**src/rtl/twiddle_issue.sv**
```systemverilog
// twiddle_issue: pairs each frame sample with its stage twiddle for the complex multiplier.
// Optional TWIDDLE_CONJ_EN: issue the conjugate twiddle (d = -tw_im, saturating) for the IFFT.
module twiddle_issue #(
  parameter int LOG2N    = 4,
  parameter int MULT_LAT = 3
) (
  input  logic                    clk,
  input  logic                    rstn,
  input  logic                    tw_we,
  input  logic [LOG2N-1:0]        tw_addr,
  input  logic signed [17:0]      tw_re,
  input  logic signed [17:0]      tw_im,
  input  logic                    start,
  input  logic [3:0]              stage,
  input  logic                    s_valid,
  output logic                    s_ready,
  input  logic signed [31:0]      s_re,
  input  logic signed [31:0]      s_im,
  output logic signed [31:0]      a,
  output logic signed [31:0]      b,
  output logic signed [17:0]      c,
  output logic signed [17:0]      d,
  output logic                    op_valid,
  output logic                    res_valid,
  output logic                    busy,
  output logic                    done
);
  localparam int N = 1 << LOG2N;
  typedef enum logic [1:0] {IDLE, RUN, DRAIN} state_t;
  state_t state;
  logic [3:0] stg;
  logic [LOG2N-1:0] n, mask, k;
  logic [MULT_LAT-1:0] sr;
  logic [MULT_LAT:0] pipe;
  logic accept, last_res;
  logic signed [17:0] ram_re [N];
  logic signed [17:0] ram_im [N];
  logic signed [17:0] tw_d;
  always_comb begin
    accept = state == RUN && s_valid && s_ready;
    mask = LOG2N'((1 << stg) - 1);
    k = (n & mask) << (4'(LOG2N - 1) - stg);
    pipe = {sr, op_valid};
    // next cycle's res_valid is the only one still in flight
    last_res = state == DRAIN && pipe[MULT_LAT-1:0] == (MULT_LAT'(1) << (MULT_LAT - 1));
`ifdef TWIDDLE_CONJ_EN
    tw_d = ram_im[k] == 18'sh20000 ? 18'sh1ffff : -ram_im[k];
`else
    tw_d = ram_im[k];
`endif
  end
  assign res_valid = sr[MULT_LAT-1];
  always_ff @(posedge clk) begin
    if (tw_we && state == IDLE) begin
      ram_re[tw_addr] <= tw_re;
      ram_im[tw_addr] <= tw_im;
    end
  end
  always_ff @(posedge clk or negedge rstn) begin
    if (!rstn) begin
      state    <= IDLE;
      stg      <= '0;
      n        <= '0;
      sr       <= '0;
      s_ready  <= 1'b0;
      op_valid <= 1'b0;
      busy     <= 1'b0;
      done     <= 1'b0;
      a        <= '0;
      b        <= '0;
      c        <= '0;
      d        <= '0;
    end else begin
      sr       <= pipe[MULT_LAT-1:0];
      op_valid <= accept;
      done     <= last_res;
      if (accept) begin
        a <= s_re;
        b <= s_im;
        c <= ram_re[k];
        d <= tw_d;
        n <= n + 1'b1;
      end
      case (state)
        IDLE: begin
          if (start) begin
            state   <= RUN;
            stg     <= stage >= 4'(LOG2N) ? 4'(LOG2N - 1) : stage;
            n       <= '0;
            s_ready <= 1'b1;
            busy    <= 1'b1;
          end else busy <= 1'b0;
        end
        RUN: begin
          if (accept && n == LOG2N'(N - 1)) begin
            state   <= DRAIN;
            s_ready <= 1'b0;
          end
        end
        DRAIN: if (last_res) state <= IDLE;
        default: state <= IDLE;
      endcase
    end
  end
endmodule

```
**config.mk**
```make
export PLATFORM = asap7
export DESIGN_NAME = twiddle_issue
export DESIGN_NICKNAME = d
export VERILOG_FILES = /design/src/rtl/twiddle_issue.sv
export SDC_FILE = /design/constraint.sdc
export NUM_CORES = 1
export LEC_CHECK = 0
export BUFFER_PORTS_ARGS = -buffer_cell BUFx4_ASAP7_75t_R
export CORE_UTILIZATION = 29
export CORNER = BC
export DETAILED_ROUTE_END_ITERATION = 7
export HOLD_SLACK_MARGIN = 6.0
export SLEW_MARGIN = 0
export SYNTH_ARGS = -nofsm -noshare
export SYNTH_HDL_FRONTEND = slang
export SYNTH_SLANG_ARGS = --single-unit
```
**constraint.sdc**
```tcl
# times in ps, capacitances in fF
create_clock -name clk -period 270 [get_ports clk]
set_input_delay 54 -clock clk [delete_from_list [all_inputs] [get_ports clk]]
set_output_delay 54 -clock clk [all_outputs]
set_load 2 [all_outputs]
```
# Yosys cells after proc, flatten, opt, wreduce, memory -nomap -nowiden
# Memories as Yosys holds them, arrays and structs flattened. A register that Yosys moved wholly into a read port is not among the register bits.
# Index checks and enable logic that the tools add are counted.
totals:
  memories: 2
  ramBits: 576
  register_bits: 81
  inputBits: 113
  word_cells: 52
  output_inout_bits: 105
classes:
  bitwise_logic: 1
  n_lt_le_gt_ge: 1
  n_mux: 14
  n_shift: 2
  n_eq_ne: 7
  n_addsub: 3
  n_reduce_logical: 12
memory_table:
  columns: ["name", "words", "word_bits", "rd", "rd_clocked_by_memory_dff", "wr", "line", "text"]
  rows:
  - ["ram_im", 16, 18, 1, 1, 1, "37", "logic signed [17:0] ram_im [N];"]
  - ["ram_re", 16, 18, 1, 1, 1, "36", "logic signed [17:0] ram_re [N];"]
ops:
  columns: ["op", "count"]
  rows:
  - ["2-to-1 mux 4 bit", 4]
  - ["2-to-1 mux 2 bit", 3]
  - ["one-hot mux 2 bit (3 select lines)", 1]
  - ["AND reduction 3 bit", 2]
  - ["logical AND 1 bit", 5]
  - ["2-to-1 mux 1 bit", 5]
  - ["adder 4 x 1 -> 4 bit, second input constant", 1]
  - ["bitwise AND 4 bit", 1]
  - ["equality test 4 bit, second input constant", 1]
  - [">= comparator 4 x 3 -> 1 bit, second input constant", 1]
  - ["!= test 2 bit, second input constant", 2]
  - ["<< shifter 1 x 4 -> 4 bit, first input constant", 1]
  - ["<< shifter 4 x 4 -> 4 bit", 1]
  - ["subtractor 2 x 4 -> 4 bit, first input constant", 1]
  - ["subtractor 4 x 2 -> 4 bit, second input constant", 1]
  - ["equality test 3 bit, second input constant", 1]
  - ["equality test 2 x 1 -> 1 bit, second input constant", 1]
  - ["equality test 2 bit, second input constant", 1]
  - ["zero test 1 bit", 2]
  - ["zero test 2 bit", 1]
  - ["!= test 2 x 1 -> 1 bit, second input constant", 1]
  - ["one-hot mux 1 bit (2 select lines)", 1]
  - ["AND reduction 2 bit", 1]
  - ["nonzero test 2 bit", 1]

# Longest topological paths before layout
# Gate-level depths: netlist of run 1.
logic_depth:
  word_depth: 6
  depth_mapped: 8
  ltp_nobuf: 6

# Worst setup path before layout of run 1
# No wires, ideal clock.
synth_timing:
  path_type: "reg2reg"
  startpoint: "reg stg[0]"
  endpoint: "reg c[1] (read register of ram_re)"
  setup_time_ps: 14.8
  t_required_ps: 255.2
  stages_incl_launch_ff: 8
  t_arrival_ps: 199.4
  period_less_slack_ps: 214.2
  path_buffers: 2
  setup_slack_ps: 55.8
  path_cell_list: "DFFASRHQNx1 > INVx2 > AOI211x1 > BUFx3 > BUFx3 > AO21x1 > OAI22x1 > OA211x2"
synth_via:
  elab_chain_len: 4
  word_cells_on_any_way: 5
  cone_classes: "2 x add/sub; 2 x shift; 1 x bitwise"
synth_rtl:
  columns: ["item", "line", "text"]
  rows:
  - ["start, declared", "31", "logic [3:0] stg;"]
  - ["start signal, assigned", "88", "stg <= stage >= 4'(LOG2N) ? 4'(LOG2N - 1) : stage;"]
  - ["<< shifter 1 x 4 -> 4 bit", "41", "mask = LOG2N'((1 << stg) - 1);"]
  - ["subtractor 4 x 2 -> 4 bit", "41", null]
  - ["bitwise AND 4 bit", "42", "k = (n & mask) << (4'(LOG2N - 1) - stg);"]
  - ["<< shifter 4 x 4 -> 4 bit *", "42", null]
  - ["end, declared", "21", "output logic signed [17:0] c,"]
# Mark *: on every way between the ends. The rest lies on a longest branch, timed or not.
# A chain may end at the register's enable or synchronous reset.

# Worst setup path in the final report of run 1
layout_timing:
  startpoint: "reg n[0]"
  endpoint: "reg d[4] (read register of ram_im)"
layout_via:
  elab_chain_len: 2
layout_rtl:
  columns: ["item", "line", "text"]
  rows:
  - ["start, declared", "32", "logic [LOG2N-1:0] n, mask, k;"]
  - ["start signal, assigned", "82", "n <= n + 1'b1;"]
  - ["bitwise AND 4 bit", "42", null]
  - ["<< shifter 4 x 4 -> 4 bit", "42", null]
  - ["end, declared", "22", "output logic signed [17:0] d,"]
# No other way between the ends.

==> results of run 1 <==
## routing by layer
metal | vias to the layer above | part of all wire [%] | GRT usage, %
M1 | 6762 | - | -
M2 | 9497 | 43 | 17.2
M3 | 873 | 46 | 13.2
M4 | 81 | 9.7 | 1.65
M5 | 0 | 1.7 | 0.823
M6 | 0 | 0 | 0
M7 | - | 0 | 0
## sequential cells by signal, summed over array words and instances, names as in the netlist
name and count:
busy 1, state 2, stg 2, d 18
a 32, n 4, s_ready 1, done 1
c 18, ram_im 144, b 32, op_valid 1
ram_re 144, sr 3
## worst max-delay path: cells and delay by family, from the launching register on
kind / cells / cell delay, ps
compound gates: 2 / 77
flops: 1 / 60
buf+inv: 1 / 28
simple gates: 2 / 46
## cell families after synthesis
group / Yosys count / synth area share [%]
and+or+nand+nor: 605 / 20.8
xor gates and xnor gates: 1 / 0.0623
AOI/OAI and AO/OA: 569 / 21.8
other: 1 / 0.0170
DFF: 403 / 49.6
buffers and inverters: 342 / 7.75
## power by group
part | switching, W | internal (W)
clock network | 0.000817 | 0.000857
logic | 0.00252 | 0.00305
registers | 0.000632 | 0.00397
## final timing paths
path                                  from           endpoint  slack [ps]  depth (start not counted)
max                         n[0]$_DFF_PN0_   d[4]$_DFFE_PN0P_           3                          5
min                               s_im[27]  b[27]$_DFFE_PN0P_          10                          3
max reg2reg                 n[0]$_DFF_PN0_   d[4]$_DFFE_PN0P_           3                          5
min reg2reg                sr[0]$_DFF_PN0_    sr[1]$_DFF_PN0_          30                          1
max in group asynchronous             rstn  a[22]$_DFFE_PN0P_         149                          4
min in group asynchronous             rstn  b[22]$_DFFE_PN0P_          16                          3
## per-stage QoR
stage / util, % / hold WS, ps / instances / setup slack (ps)
4_1_cts: 34.1 / 7.06 / 2526 / 19.9
2_1_floorplan: - / 32.5 / 2035 / 55.8
5_1_grt: 34.2 / 6.22 / 2535 / 1.26
3_3_place_gp: 32.7 / 33.5 / 2447 / 17.5
6_report: 34.2 / 9.98 / 2535 / 3.38
3_5_place_dp: 32.7 / 34.0 / 2447 / 18.4
## placed cells by master, fill, tap and decap left out, drive strengths merged
cell type / count
NAND2: 158
OA211: 127
NOR2: 226
NAND3: 1
OA21: 40
CKINVDC: 1
AND3: 10
DFFHQN: 288
OR2: 3
DFFASRHQN: 115
OAI21: 1
AO21: 371
OR3: 50
AND2: 147
AO211: 2
TIEHI: 115
OAI22: 27
OR4: 5
AND4: 1
NOR3: 4
AOI211: 1
INV: 216
BUF: 349
XOR2: 1
## area by class of cell
cell class | count | area [sq um] | share of cell area [%]
Multi-Input combinational cell | 1175 | 110 | 36.5
Clock inverter | 10 | 1.06 | 0.353
Inverter | 207 | 9.08 | 3.01
Tap cell | 276 | 8.05 | 2.67
Timing Repair Buffer | 319 | 32.7 | 10.8
Clock buffer | 30 | 8.06 | 2.67
Tie cell | 115 | 5.03 | 1.67
Sequential cell | 403 | 128 | 42.3
## repair_timing
item	CTS	global route
hold endpoints to repair	256	5
hold buffers	39	5
endpoints found under the setup margin	0	13
setup buffers	0	4
==> impl_metrics.csv, run 1 <==
group,metric,value,unit
status,outcome,"complete, no violations",
floorplanning,floorplan_die_area,0.00101,sq mm
synthesis,synth_seq_area_share,49.6,%
detailed_routing,dr.pass1.iters,4,
detailed_routing,routed_wl,5820,um
global_route,track_usage,6.74,%
synthesis,ys_types,29,
floorplanning,design.portCount,218,
critical_path,slowest_stage,"DFFASRHQNx1",
place,place_hpwl,3940,um
sta,slew_limit_fails,0,
cts,clock_tree_from_tritoncts,"built",
sta,clock.fmax,3750,MHz
pwr,peakVddDrop,0.0117,V
place,dpl-instance-area,289,sq um
synthesis,synth_top_area_share,32.6,%
cts,number_of_clock_sinks,403,
synthesis,synth_top_cell_by_area,"DFFHQNx1",
synthesis,syn_area_per_cell,0.134,sq um
cells_and_area,areaGrowthSynthToFinish,17.3,%
critical_path,critPathRequiredTime,333,ps
critical_path,worstPathArrival,330,ps
pwr,design_power_total,0.0118,W
global_route,grt_start_max_net_pins,100,
synthesis,synth_cells,1921,
detailed_routing,route.vias.total,17200,
cts,clock_tree.root_cell,"BUFx8",
detailed_routing,via_per_inst,6.79,
cells_and_area,layout.nets,2356,
cells_and_area,finish.instance_area,302,sq um
detailed_routing,dr_wl_m4,562,um
synthesis,synth_ff_type,"DFFHQNx1",
sta,worstMarginPinSlew,172,ps
sta,post-route-period-util,98.7,%
critical_path,cell_repeated_most_along_the_worst_path,"OA211x2",
synthesis,yosys_register_bits,403,
cells_and_area,fill_cells,4028,
floorplanning,core_area,884,sq um
sta,max-slew-margin-rel,46.2,%
sta,timing.final.crit_period,267,ps
critical_path,crit_path_cell_trace,"NOR3x2 > BUFx24 > OA211x2 > OR3x1 > OA211x2",
detailed_routing,detail_route.iter0.violations,294,
synthesis,ys_warn_count,1,
pwr,power_per_cell_area,39300,mW/mm^2
cts,ctsResizeCount,0,
floorplanning,die_width,31.8,um
global_route,grt_pass1_vias,15800,
sta,fin_setup_tns,0,ps
sta,finalHoldViolations,0,
critical_path,critical_path.max_fanout,99,
floorplanning,floorplan.rows,110,
detailed_routing,route.layer.m2.wl,2510,um
synthesis,synth_area_leaders,"DFFHQNx1 33%, DFFASRHQNx1 17%, AO21x1 13%",
floorplanning,initial_utilization,29.1,%
critical_path,crit_path_max_incr_delay,60,ps
synthesis,syn_area,257,sq um
detailed_routing,avgRoutedWirePerCell,2.30,um
synthesis,synth_most_common_cell,"AO21x1",
job,cap_viol_max_count,0,
floorplanning,dieHeight,31.8,um
cells_and_area,post_route_cells_drive_above_1_share,30.6,%
critical_path,worstSetupPathType,"flip-flop to flip-flop",
pwr,p_leak,178,nW
sta,grt_setup_unrepaired,"false",
cells_and_area,antenna_cells_inserted,0,
synthesis,cell_types_with_the_highest_counts_after_synthesis,"371 x AO21x1, 288 x DFFHQNx1, 226 x NOR2x1",
place,gp_congestion,0.552,
cts,clk-insertion-delay-late,71,ps
synthesis,postSynth.asyncResetShare,28.5,%
min_path,min-delay-path-class,"input port to flip-flop",
detailed_routing,drtAntennaViolNets,0,
cts,cts_buffer_depth,3,
global_route,grt_pass1_wl,8800,um
critical_path,crit_path_start_kind,"flip-flop",
critical_path,crit_path_end_kind,"flip-flop",
sta,report.final.setup_viol,0,
detailed_routing,m3RoutedLength,2650,um
detailed_routing,remaining_drc_errors,0,
cts,cts_buffers,22,
cts,h-tree-depth,1,
sta,skew,6.96,ps
global_route,leftover_overflow_at_the_end_of_global_routing,0,
place,buffer_ports.inserted,217,
cts,cts.clk_slew.worst_paths,18,ps
No activity file was read; power rests on OpenSTA's default activity.
==> run 2, diff against run 1 <==
- CORE_MARGIN: unset -> 0.75
==> impl_metrics.csv, run 2 (same netlist as run 1, synthesis figures left out) <==
group,metric,value,unit
status,outcome,"complete, no violations",
floorplanning,die_width,31.3,um
pwr,peakVddDrop,0.0103,V
floorplanning,core_area,884,sq um
place,place_hpwl,3910,um
cts,cts.clk_slew.worst_paths,15,ps
critical_path,crit_path_start_kind,"flip-flop",
global_route,grt_pass1_vias,15800,
cells_and_area,layout.nets,2361,
critical_path,worstPathArrival,319,ps
detailed_routing,route.vias.total,17500,
detailed_routing,routed_wl,5920,um
floorplanning,initial_utilization,29.1,%
cts,number_of_clock_sinks,403,
critical_path,crit_path_cell_trace,"NOR3x2 > BUFx24 > AND2x4 > AO21x1 > OAI22x1 > OA211x2",
sta,skew,8.63,ps
sta,timing.final.crit_period,267,ps
critical_path,crit_path_end_kind,"flip-flop",
sta,report.final.setup_viol,0,
critical_path,timing.reg2reg.setup_slack,3,ps
job,cap_viol_max_count,0,
global_route,grt_pass1_wl,8870,um
cts,clk-insertion-delay-late,73,ps
detailed_routing,detail_route.iter0.violations,394,
cts,clock_tree.root_cell,"BUFx8",
critical_path,timing.critical_path.buf_inv,1,
floorplanning,floorplan.rows,110,
pwr,p_leak,179,nW
cells_and_area,finish.instance_area,302,sq um
sta,grt_setup_unrepaired,"true",
cts,cts_buffer_depth,3,
critical_path,critPathRequiredTime,322,ps
cells_and_area,top_library_cells_by_usage_in_the_layout_fill_and_taps_aside,"371 x AO21x1, 288 x DFFHQNx1, 226 x NOR2x1",
critical_path,slowest_stage,"DFFASRHQNx1",
global_route,leftover_overflow_at_the_end_of_global_routing,0,
cells_and_area,antenna_cells_inserted,0,
critical_path,cp_num_cells,6,
detailed_routing,dr.pass1.iters,4,
global_route,track_usage,7.09,%
detailed_routing,dr_wl_m4,631,um
cells_and_area,largest_regs,"ram_im (144), ram_re (144)",
sta,finalHoldViolations,0,
min_path,min-delay-path-class,"input port to flip-flop",
sta,tightest_hold_margin,10.9,ps
sta,max-slew-margin-rel,43.9,%
floorplanning,floorplan_die_area,979,sq um
sta,post-route-period-util,98.7,%
cts,h-tree-depth,1,
detailed_routing,m3RoutedLength,2670,um
detailed_routing,avgRoutedWirePerCell,2.33,um
critical_path,worstSetupPathType,"flip-flop to flip-flop",
cts,clock_tree_from_tritoncts,"built",
place,gp_congestion,0.562,
floorplanning,design.portCount,218,
sta,slew_limit_fails,0,
cells_and_area,most_common_library_cell_in_the_layout_ignoring_fill_and_taps,"AO21x1",
sta,worstMarginPinSlew,180,ps
cells_and_area,finalCoreUtilization,34.2,%
detailed_routing,drtAntennaViolNets,0,
cts,cts_buffers,22,
place,buffer_ports.inserted,217,
detailed_routing,remaining_drc_errors,0,
cells_and_area,post_route_cells_drive_above_1_share,30.8,%
critical_path,path_delay_family,"flip-flops",
floorplanning,dieHeight,31.3,um
min_path,timing.hold.worst_path_depth,3,
pwr,power_per_cell_area,39100,mW/mm^2
global_route,grt_start_max_net_pins,75,
place,dpl-instance-area,289,sq um
cells_and_area,areaGrowthSynthToFinish,17.4,%
critical_path,worst_r2r_path_depth,6,
detailed_routing,via_per_inst,6.88,
critical_path,critical_path.max_fanout,61,
critical_path,crit_path_max_incr_delay,65,ps
detailed_routing,route.layer.m2.wl,2490,um
sta,clock.fmax,3750,MHz
[run 2: cell count changes in the layout (fill, tap and decap cells not counted), sizes merged]
cell	previous run	this run
BUF	349	358
INV	216	212
[run 2: layout make-up]
cell class	instances	area, sq um
fill	4036	582
sequential	403	128
multi-input combinational	1175	110
timing repair buffer	324	33.0
inverter	207	9.08
clock buffer	34	8.11
tap	276	8.05
tie	115	5.03
clock inverter	6	0.758
[run 2: metal layers]
layer / GRT usage, % / vias to the layer above / share of wire, %
M1: - / 6772 / -
M2: 17.8 / 9735 / 42
M3: 13.7 / 881 / 45
M4: 2.04 / 88 / 11
M5: 1.05 / 0 / 2.3
M6: 0 / 0 / 0
M7: 0 / - / 0
[run 2: where the power goes]
part           internal, W  switching (W)  leakage, nW  total [W]
Clock             0.000836       0.000802         8.27    0.00164
Combinational      0.00304        0.00252          118    0.00556
Sequential         0.00397       0.000640         52.6    0.00461
[run 2: per-stage QoR]
stage / worst slack [ps] / total power, W / TNS, ps / std cells
2_1_floorplan: 55.8 / 0.00913 / 0 / 2035
3_3_place_gp: 30.4 / 0.0102 / 0 / 2450
3_5_place_dp: 30.7 / 0.0102 / 0 / 2450
4_1_cts: 23.3 / 0.0118 / 0 / 2530
5_1_grt: -0.801 / 0.0122 / -0.801 / 2540
6_report: 3.40 / 0.0118 / 0 / 2540
[run 2: final timing paths]
| kind | endpoint | from |
|---|---|---|
| setup / recovery | d[3]$_DFFE_PN0P_ | n[0]$_DFF_PN0_ |
| hold / removal | b[20]$_DFFE_PN0P_ | s_im[20] |
| setup reg to reg | d[3]$_DFFE_PN0P_ | n[0]$_DFF_PN0_ |
| hold reg to reg | sr[2]$_DFF_PN0_ | sr[1]$_DFF_PN0_ |
| max in group asynchronous | a[15]$_DFFE_PN0P_ | rstn |
| min in group asynchronous | b[21]$_DFFE_PN0P_ | rstn |
[run 2: worst min-delay path: cells and delay by family]
kind	cells	cell delay, ps
buffers and inverters	1	15
AO/OA/AOI/OAI	1	13
AND/OR/NAND/NOR	1	14
[run 2: repair_timing]
action	CTS	global route
endpoints found under the hold margin	240	15
setup endpoints to repair	0	7
hold buffers	40	9
setup buffers	0	1
gates resized for setup	0	3
